**src/rtl/signed_product_accumulator.sv**
```systemverilog
`default_nettype none
// ============================================================================
//  Module      : signed_product_accumulator
//  Description : Accumulates groups of signed products into a saturating
//                signed sum. A group ends on in_last or after MAX_LEN
//                products. The result is held, with its product count and a
//                sticky saturation flag, until the consumer accepts it.
//  Revision    : 1.0 - initial release
// ============================================================================
module signed_product_accumulator #(
  parameter int PROD_W  = 18,
  parameter int ACC_W   = 20,
  parameter int MAX_LEN = 16
) (
  input  logic                       clk,
  input  logic                       rst_n,
  input  logic                       in_valid,
  output logic                       in_ready,
  input  logic [PROD_W-1:0]          in_prod,
  input  logic                       in_last,
  output logic                       out_valid,
  input  logic                       out_ready,
  output logic [ACC_W-1:0]           out_sum,
  output logic [$clog2(MAX_LEN):0]   out_count,
  output logic                       out_sat
);

  localparam int CNT_W = $clog2(MAX_LEN) + 1;
  localparam int SUM_W = ACC_W + 1;

  localparam logic signed [ACC_W-1:0] ACC_MAX = {1'b0, {(ACC_W-1){1'b1}}};
  localparam logic signed [ACC_W-1:0] ACC_MIN = {1'b1, {(ACC_W-1){1'b0}}};
  localparam logic [CNT_W-1:0]        CNT_MAX = CNT_W'(MAX_LEN);
  localparam logic [CNT_W-1:0]        CNT_ONE = CNT_W'(1);

  typedef enum logic [1:0] {
    IDLE  = 2'd0,
    ACCUM = 2'd1,
    HOLD  = 2'd2
  } state_t;

  state_t                   state_q, state_d;
  logic signed [ACC_W-1:0]  acc_q, acc_d;
  logic [CNT_W-1:0]         count_q, count_d;
  logic                     sat_q, sat_d;

  logic signed [SUM_W-1:0]  sum_w;
  logic                     pos_ovf_w;
  logic                     neg_ovf_w;
  logic signed [ACC_W-1:0]  clamped_w;
  logic [CNT_W-1:0]         count_inc_w;

  // Widened add of the running sum and the new product, then clamp to range
  always_comb begin
    sum_w       = SUM_W'(acc_q) + SUM_W'($signed(in_prod));
    // The extra top bit disagreeing with the accumulator sign bit means the
    // true result lies outside the ACC_W range.
    pos_ovf_w   = ~sum_w[SUM_W-1] &  sum_w[ACC_W-1];
    neg_ovf_w   =  sum_w[SUM_W-1] & ~sum_w[ACC_W-1];
    clamped_w   = sum_w[ACC_W-1:0];
    if (pos_ovf_w) begin
      clamped_w = ACC_MAX;
    end else if (neg_ovf_w) begin
      clamped_w = ACC_MIN;
    end
    count_inc_w = count_q + CNT_ONE;
  end

  // Next-state and next-register computation for the group FSM
  always_comb begin
    state_d = state_q;
    acc_d   = acc_q;
    count_d = count_q;
    sat_d   = sat_q;
    case (state_q)
      IDLE: begin
        if (in_valid) begin
          acc_d   = ACC_W'($signed(in_prod));
          count_d = CNT_ONE;
          sat_d   = 1'b0;
          state_d = (in_last || (CNT_ONE == CNT_MAX)) ? HOLD : ACCUM;
        end
      end
      ACCUM: begin
        if (in_valid) begin
          acc_d   = clamped_w;
          count_d = count_inc_w;
          sat_d   = sat_q | pos_ovf_w | neg_ovf_w;
          // in_last and a full group coincide into a single end of group
          state_d = (in_last || (count_inc_w == CNT_MAX)) ? HOLD : ACCUM;
        end
      end
      HOLD: begin
        if (out_ready) begin
          state_d = IDLE;
          acc_d   = '0;
          count_d = '0;
          sat_d   = 1'b0;
        end
      end
      default: begin
        state_d = IDLE;
        acc_d   = '0;
        count_d = '0;
        sat_d   = 1'b0;
      end
    endcase
  end

  // State and datapath registers; reset discards any partial group
  always_ff @(posedge clk or negedge rst_n) begin
    if (!rst_n) begin
      state_q <= IDLE;
      acc_q   <= '0;
      count_q <= '0;
      sat_q   <= 1'b0;
    end else begin
      state_q <= state_d;
      acc_q   <= acc_d;
      count_q <= count_d;
      sat_q   <= sat_d;
    end
  end

  // Handshake and result outputs decoded from registered state only
  always_comb begin
    in_ready  = (state_q != HOLD);
    out_valid = (state_q == HOLD);
    out_sum   = '0;
    out_count = '0;
    out_sat   = 1'b0;
    if (state_q == HOLD) begin
      out_sum   = acc_q;
      out_count = count_q;
      out_sat   = sat_q;
    end
  end

endmodule
`default_nettype wire

```
**config.mk**
```make
export PLATFORM = asap7
export DESIGN_NAME = signed_product_accumulator
export DESIGN_NICKNAME = d
export VERILOG_FILES = /design/src/rtl/signed_product_accumulator.sv
export SDC_FILE = /design/constraint.sdc
export NUM_CORES = 1
export LEC_CHECK = 0
export ABC_AREA = 1
export BUFFER_PORTS_ARGS = -buffer_cell BUFx2_ASAP7_75t_R
export CAP_MARGIN = 20
export CORE_ASPECT_RATIO = 1.75
export CORE_MARGIN = 0.75
export CORE_UTILIZATION = 52
export CORNER = TC
export CTS_CLUSTER_DIAMETER = 40
export CTS_CLUSTER_SIZE = 20
export DETAILED_ROUTE_END_ITERATION = 6
export MAX_ROUTING_LAYER = M5
export PLACE_DENSITY = 0.75
export SKIP_CTS_REPAIR_TIMING = 1
export SYNTH_ARGS = -nofsm -noshare
export SYNTH_HDL_FRONTEND = slang
export SYNTH_SLANG_ARGS = --single-unit
```
**constraint.sdc**
```tcl
# times in ps, capacitances in fF
create_clock -name clk -period 905 [get_ports clk]
set_input_delay 90.5 -clock clk [delete_from_list [all_inputs] [get_ports clk]]
set_output_delay 90.5 -clock clk [all_outputs]
set_load 2 [all_outputs]
```
==> flow_metrics.tcl, run 1 <==
set metrics [dict create \
    drv_cap 0 \
    crit_slowest_cell "DFFASRHQNx1" \
    hold_viol 0 \
    slew_headroom_pct 29.5 \
    final_cell_mix "INVx1 (68), BUFx2 (50), NAND2x1 (33), OAI21x1 (33), NOR2x1 (30)" \
    numCtsBuffers 3 \
    reg2regPathDepth 16 \
    p_leak_nw 34.5 \
    start_util_pct 53.5 \
    place_hpwl_um 759 \
    wl_um 976 \
    clock-sinks 28 \
    netlist_instances 386 \
    critPathKind "flip-flop to flip-flop" \
    multiInputGateArea_um2 28.4 \
    area_growth_pct 15.4 \
    r2r_setup_slack_ps 343 \
    critPathTopFamily "simple AND/OR/NAND/NOR gates" \
    worst_slew_pin_slew_ps 226 \
    ys.flop_type "DFFASRHQNx1" \
    drc_errors 0 \
    min_period_ps 562 \
    status "finished clean" \
    hold_path.class "input port to async pin" \
    utilization_pct 61.7 \
    hold_slack_ps 45.7 \
    clock_path_buffers 2 \
    slowest_delay_ps 84 \
    fin_skew_ps 5.03 \
    drv_slew 0 \
    cp_data_arrival_time_ps 604 \
    grt_pass1_wl_um 1540 \
    insertion_delay_ps 58 \
    power.density_nw_per_um2 5690 \
    place_congestion 0.625 \
    cts_tree "built" \
    path_buf_inv 4 \
    crit_start "acc_q[14]$_DFFE_PN0P_" \
    clockRootBuffer "BUFx4" \
    first_iter_violations 99 \
    seqCellArea_um2 10.6 \
    tns_ps 0 \
    core-area_um2 81.5 \
    r2r_start "acc_q[14]$_DFFE_PN0P_" \
    yosys_warnings 1 \
    netlist.area_leader.share_pct 24.4 \
    path_common_cell "AO21x1" \
    synth_seq_cells 28 \
    endpoint "acc_q[9]$_DFFE_PN0P_" \
    drive_above_1_share_pct 29.5 \
    critical_path.endpoint_type "flip-flop" \
    setup_viol 0 \
    finalNonFillerCells 543 \
    path_clk_slew_ps 33 \
    drt_pass1_iterations 4 \
    via_per_inst 6.53 \
    grt_pass1_vias 3394 \
    ioPinCount 51 \
    chipHeight_um 13.6 \
    timing.final.crit_share_pct 62.1 \
    final_common_cell "INVx1" \
    finalPower_mw 0.286 \
    path_max_fanout 9 \
    ant_nets 0 \
    synth_top_cell_by_area "DFFASRHQNx1" \
    grt_max_degree 29 \
    vdd_drop_max_uv 1100 \
    port_buffers 50 \
    yosysSeqAreaShare_pct 24.4 \
    n_antenna_cell 0 \
    worstPathRequired_ps 946 \
    rows 44 \
    cp.depth 16 \
    n_fill_cell 527 \
    rsz0062_at_grt "false" \
    syn_area_um2 43.6 \
    synthArstFlopShare_pct 100 \
    grt_use_total_pct 14.2 \
    gr-total-overflow 0 \
    dp.cells 539 \
    synth.distinct_cells 32 \
    path_cells "XNOR2x2 > INVx2 > NOR2x1 > INVx1 > NOR2x1 > AOI21x1 > OAI21x1 > AO21x1 > FAx1 > AND2x2 > INVx1 > AND3x1 > INVx2 > AO21x1 > AO21x1 > NAND2x1" \
    worstReg2RegEnd "acc_q[9]$_DFFE_PN0P_" \
    synth_area_leaders "DFFASRHQNx1 (24%), OAI21x1 (8.8%), INVx1 (6.8%), NAND2x1 (6.6%), NOR2x1 (6.0%)" \
    critPathLaunchType "flip-flop" \
    syn_area_per_cell_um2 0.113 \
    die_w_um 8.42 \
    fp.dieArea_um2 115 \
    vias 3545 \
    h-tree-depth 1 \
    wl_per_cell_um 1.80 \
    timing.fmax_mhz 1780 \
    nets 481 \
]
## cells in the mapped netlist (2+ instances only)
master,instances
BUFx2,9
AO21x1,26
AOI22x1,5
OA211x2,11
XNOR2x2,8
INVx1,68
OR3x1,14
FAx1,2
XOR2x2,11
NOR2x2,2
NAND3x1,2
NAND2x2,2
BUFx6f,2
AOI21x1,15
NOR2x1,30
OAI21x1,33
AO32x1,4
AND3x1,29
OA21x2,15
INVx2,6
OR2x2,2
AND2x2,19
DFFASRHQNx1,28
NAND2x1,33
OA22x2,2
AO221x1,2
## worst reg2reg max path, delay by kind of cell, from the launching register on
kind	cells	stage delay [ps]
simple gates	5	160
buf+inv	4	76
xor+xnor	1	49
compound gates	5	115
flops	1	84
fa+ha+maj	1	63
## metrics by stage
stage	cell area, um2	setup WS, ps
after detailed placement	49.9	313
after CTS	50.3	344
final	50.3	343
after floorplan	44.7	404
after global routing	50.3	323
after global placement	49.9	323
## flip-flops by register name (all words and copies together), names as in the netlist
| name | cells |
|---|---|
| acc_q | 20 |
| count_q | 5 |
| state_q | 2 |
| sat_q | 1 |
## how the worst min path moves through the flow
| stage | start | to | slack [ps] |
|---|---|---|---|
| after global routing | rst_n | acc_q[6]$_DFFE_PN0P_ | 52 |
| final | rst_n | acc_q[6]$_DFFE_PN0P_ | 46 |
| after floorplan | sat_q$_DFFE_PN0P_ | sat_q$_DFFE_PN0P_ | 55 |
| after global placement | sat_q$_DFFE_PN0P_ | sat_q$_DFFE_PN0P_ | 59 |
| after detailed placement | sat_q$_DFFE_PN0P_ | sat_q$_DFFE_PN0P_ | 59 |
| after CTS | rst_n | acc_q[6]$_DFFE_PN0P_ | 51 |
## where the power goes
part	total [mW]	internal [mW]	switching, mW
combinational	0.201	0.0841	0.117
sequential	0.0661	0.0502	0.0159
clock	0.0190	0.00657	0.0124
total	0.286	0.141	0.145
## per-layer routing
layer / wire (um) / vias to the layer above / global-route usage (%) / share of wire, %
M6: 0 / 0 / - / 0
M4: 72 / 31 / 1.42 / 7.4
M3: 572 / 190 / 26.5 / 59
M1: - / 1369 / - / -
M7: 0 / - / - / 0
M5: 31 / 0 / 2.84 / 3.2
M2: 299 / 1955 / 20.9 / 31
## kinds of logic (layout without fill, tap and decap cells)
| group | count (synthesis) | in the layout | synth area share [%] |
|---|---|---|---|
| compound gates | 115 | 115 | 29.4 |
| simple gates | 133 | 133 | 27.6 |
| other cells | 1 | 28 | 0.100 |
| xor+xnor | 19 | 19 | 7.00 |
| fa+ha+maj | 3 | 3 | 1.24 |
| flops | 28 | 28 | 24.4 |
| buf+inv | 87 | 129 | 10.3 |
## area by class of cell
| type | count | area share (%) |
|---|---|---|
| Tie cell | 28 | 2.44 |
| Sequential cell | 28 | 21.1 |
| Multi-Input combinational cell | 270 | 56.5 |
| Timing Repair Buffer | 50 | 7.25 |
| Clock inverter | 1 | 0.145 |
| Clock buffer | 3 | 0.609 |
| Inverter | 75 | 6.79 |
| Tap cell | 88 | 5.11 |
(Power assumes the default switching activity.)
==> run 2: changes to the inputs <==
clock period = 570 ps   (was 905 ps; I/O delays follow)
==> run 2 against run 1 <==
  * Count of clock-buffer cells in the layout stayed put
  * Clock skew is 1.3 ps lower
  * Total power is 59% higher
  * Core utilization is 0.43 points higher
  * Critical path depth stayed put
  * Hold slack worse by 31 ps
  * Sequential power is 54% higher
  * Combinational power is 61% higher
  * Die area stayed put
  * Non-clock buffer count is 4 higher
==> flow_metrics.tcl, run 2 (synthesis gave the netlist of run 1 again) <==
set metrics [dict create \
    top_usage_layer "M3" \
    drv_cap 0 \
    vdd_drop_max_uv 1920 \
    wl_per_cell_um 1.77 \
    finalNonFillerCells 547 \
    critPathKind "flip-flop to flip-flop" \
    largestRegisters "acc_q: 20 flops, count_q: 5 flops, state_q: 2 flops" \
    n_antenna_cell 0 \
    chipHeight_um 13.6 \
    critical_path.endpoint_type "flip-flop" \
    fp.dieArea_um2 115 \
    worstPathRequired_ps 611 \
    h-tree-depth 1 \
    largest_reg_flops 20 \
    m3_usage_pct 26.6 \
    core-area_um2 81.5 \
    r2r_setup_slack_ps 48 \
    p_clk_share_pct 6.6 \
    tns_ps 0 \
    worst_slack_ps 48.1 \
    largest_register "acc_q" \
    timing.final.crit_share_pct 91.6 \
    start_util_pct 53.5 \
    port_buffers 50 \
    drc_errors 0 \
    gr-total-overflow 0 \
    critPathLaunchType "flip-flop" \
    cp_data_arrival_time_ps 563 \
    hold_viol 0 \
    clock-sinks 28 \
    numCtsBuffers 3 \
    grt_max_degree 29 \
    reg2regPathDepth 16 \
    cts_tree "built" \
    p_leak_nw 35.0 \
    nets 485 \
    drv_slew 0 \
    clockRootBuffer "BUFx4" \
    ioPinCount 51 \
    insertion_delay_ps 57 \
    final_common_cell "INVx1" \
    swShare_pct 50.5 \
    status "finished clean" \
    wl_um 968 \
    place_ws_ps 57.3 \
    clock_path_buffers 2 \
    worstReg2RegEnd "acc_q[6]$_DFFE_PN0P_" \
    dp.cells 543 \
    grt_use_m2_pct 20.6 \
    use_m4_pct 1.42 \
    rsz0062_at_grt "false" \
    place_congestion 0.620 \
    n_fill_cell 485 \
    final_cell_mix "INVx1 (68), BUFx2 (50), NAND2x1 (33), OAI21x1 (33), NOR2x1 (30)" \
    path_clk_slew_ps 32 \
    ant_nets 0 \
    r2r_start "acc_q[14]$_DFFE_PN0P_" \
    vias 3540 \
    p_int_mw 0.226 \
    via_per_inst 6.47 \
    slew_headroom_pct 44.6 \
    setup_viol 0 \
    seqPwrFrac_pct 22.4 \
    drive_above_1_share_pct 30.1 \
    rows 44 \
    first_iter_violations 50 \
    worst_slew_pin_slew_ps 177 \
    fin_skew_ps 3.72 \
    grt_use_total_pct 14.2 \
    grt_pass1_vias 3451 \
    drt_pass1_iterations 4 \
    min_period_ps 522 \
    hold_path.class "input port to async pin" \
    die_w_um 8.42 \
    power.density_nw_per_um2 9010 \
    switching_power_mw 0.230 \
    place_hpwl_um 760 \
    area_growth_pct 16.2 \
    path_max_fanout 8 \
    grt_pass1_wl_um 1550 \
    timing.fmax_mhz 1920 \
    share_comb_of_total_power_pct 71.1 \
]
[run 2: power groups by stage]
stage / combinational, mW / clock, mW / sequential, mW
final: 0.324 / 0.0299 / 0.102
after global routing: 0.339 / 0.0320 / 0.104
after CTS: 0.323 / 0.0306 / 0.102
after detailed placement: 0.322 / 0 / 0.104
after global placement: 0.320 / 0 / 0.104
after floorplan: 0.284 / 0 / 0.101
[run 2: through the flow]
step / power (mW) / instance area [um2] / util (%) / hold WS [ps]
detailed placement: 0.426 / 50.2 / 61.7 / 59.4
CTS: 0.456 / 50.6 / 62.1 / 17.1
global placement: 0.423 / 50.2 / 61.7 / 59.6
finish: 0.456 / 50.6 / 62.1 / 14.6
floorplan: 0.385 / 44.7 / - / 35.8
global route: 0.475 / 50.6 / 62.1 / 17.9
[run 2: worst max-delay path: stages, from the launching register on]
cell         delay, ps
DFFASRHQNx1         84
XNOR2x2             49
INVx2               13
NOR2x1              13
INVx1               18
NOR2x1              19
AOI21x1             18
OAI21x1             18
AO21x1              29
FAx1                63
AND2x2              40
INVx1               14
AND3x1              31
BUFx3               36
OAI21x1             16
AO21x1              29
NAND2x2             13
[run 2: routing by layer]
metal / routed length [um] / part of all wire, %
M2: 298 / 31
M7: 0 / 0
M4: 66 / 6.8
M6: 0 / 0
M3: 570 / 59
M5: 33 / 3.4
[run 2: worst max path at each step]
stage,slack [ps],start,endpoint,cells after the start
final,48,acc_q[14]$_DFFE_PN0P_,acc_q[6]$_DFFE_PN0P_,16
after global routing,32,acc_q[14]$_DFFE_PN0P_,acc_q[6]$_DFFE_PN0P_,16
after CTS,53,acc_q[14]$_DFFE_PN0P_,acc_q[6]$_DFFE_PN0P_,16
after detailed placement,57,in_prod[6],acc_q[6]$_DFFE_PN0P_,16
after global placement,63,in_prod[6],acc_q[6]$_DFFE_PN0P_,16
after floorplan,78,acc_q[14]$_DFFE_PN0P_,acc_q[9]$_DFFE_PN0P_,17
[run 2: layout make-up]
| type | count | area [um2] | area share (%) |
|---|---|---|---|
| tap | 88 | 2.57 | 5.07 |
| clock buffer | 3 | 0.306 | 0.605 |
| timing repair buffer | 54 | 3.99 | 7.89 |
| tie | 28 | 1.22 | 2.42 |
| sequential | 28 | 10.6 | 21.0 |
| clock inverter | 1 | 0.0729 | 0.144 |
| inverter | 75 | 3.41 | 6.74 |
| multi-input combinational | 270 | 28.4 | 56.2 |
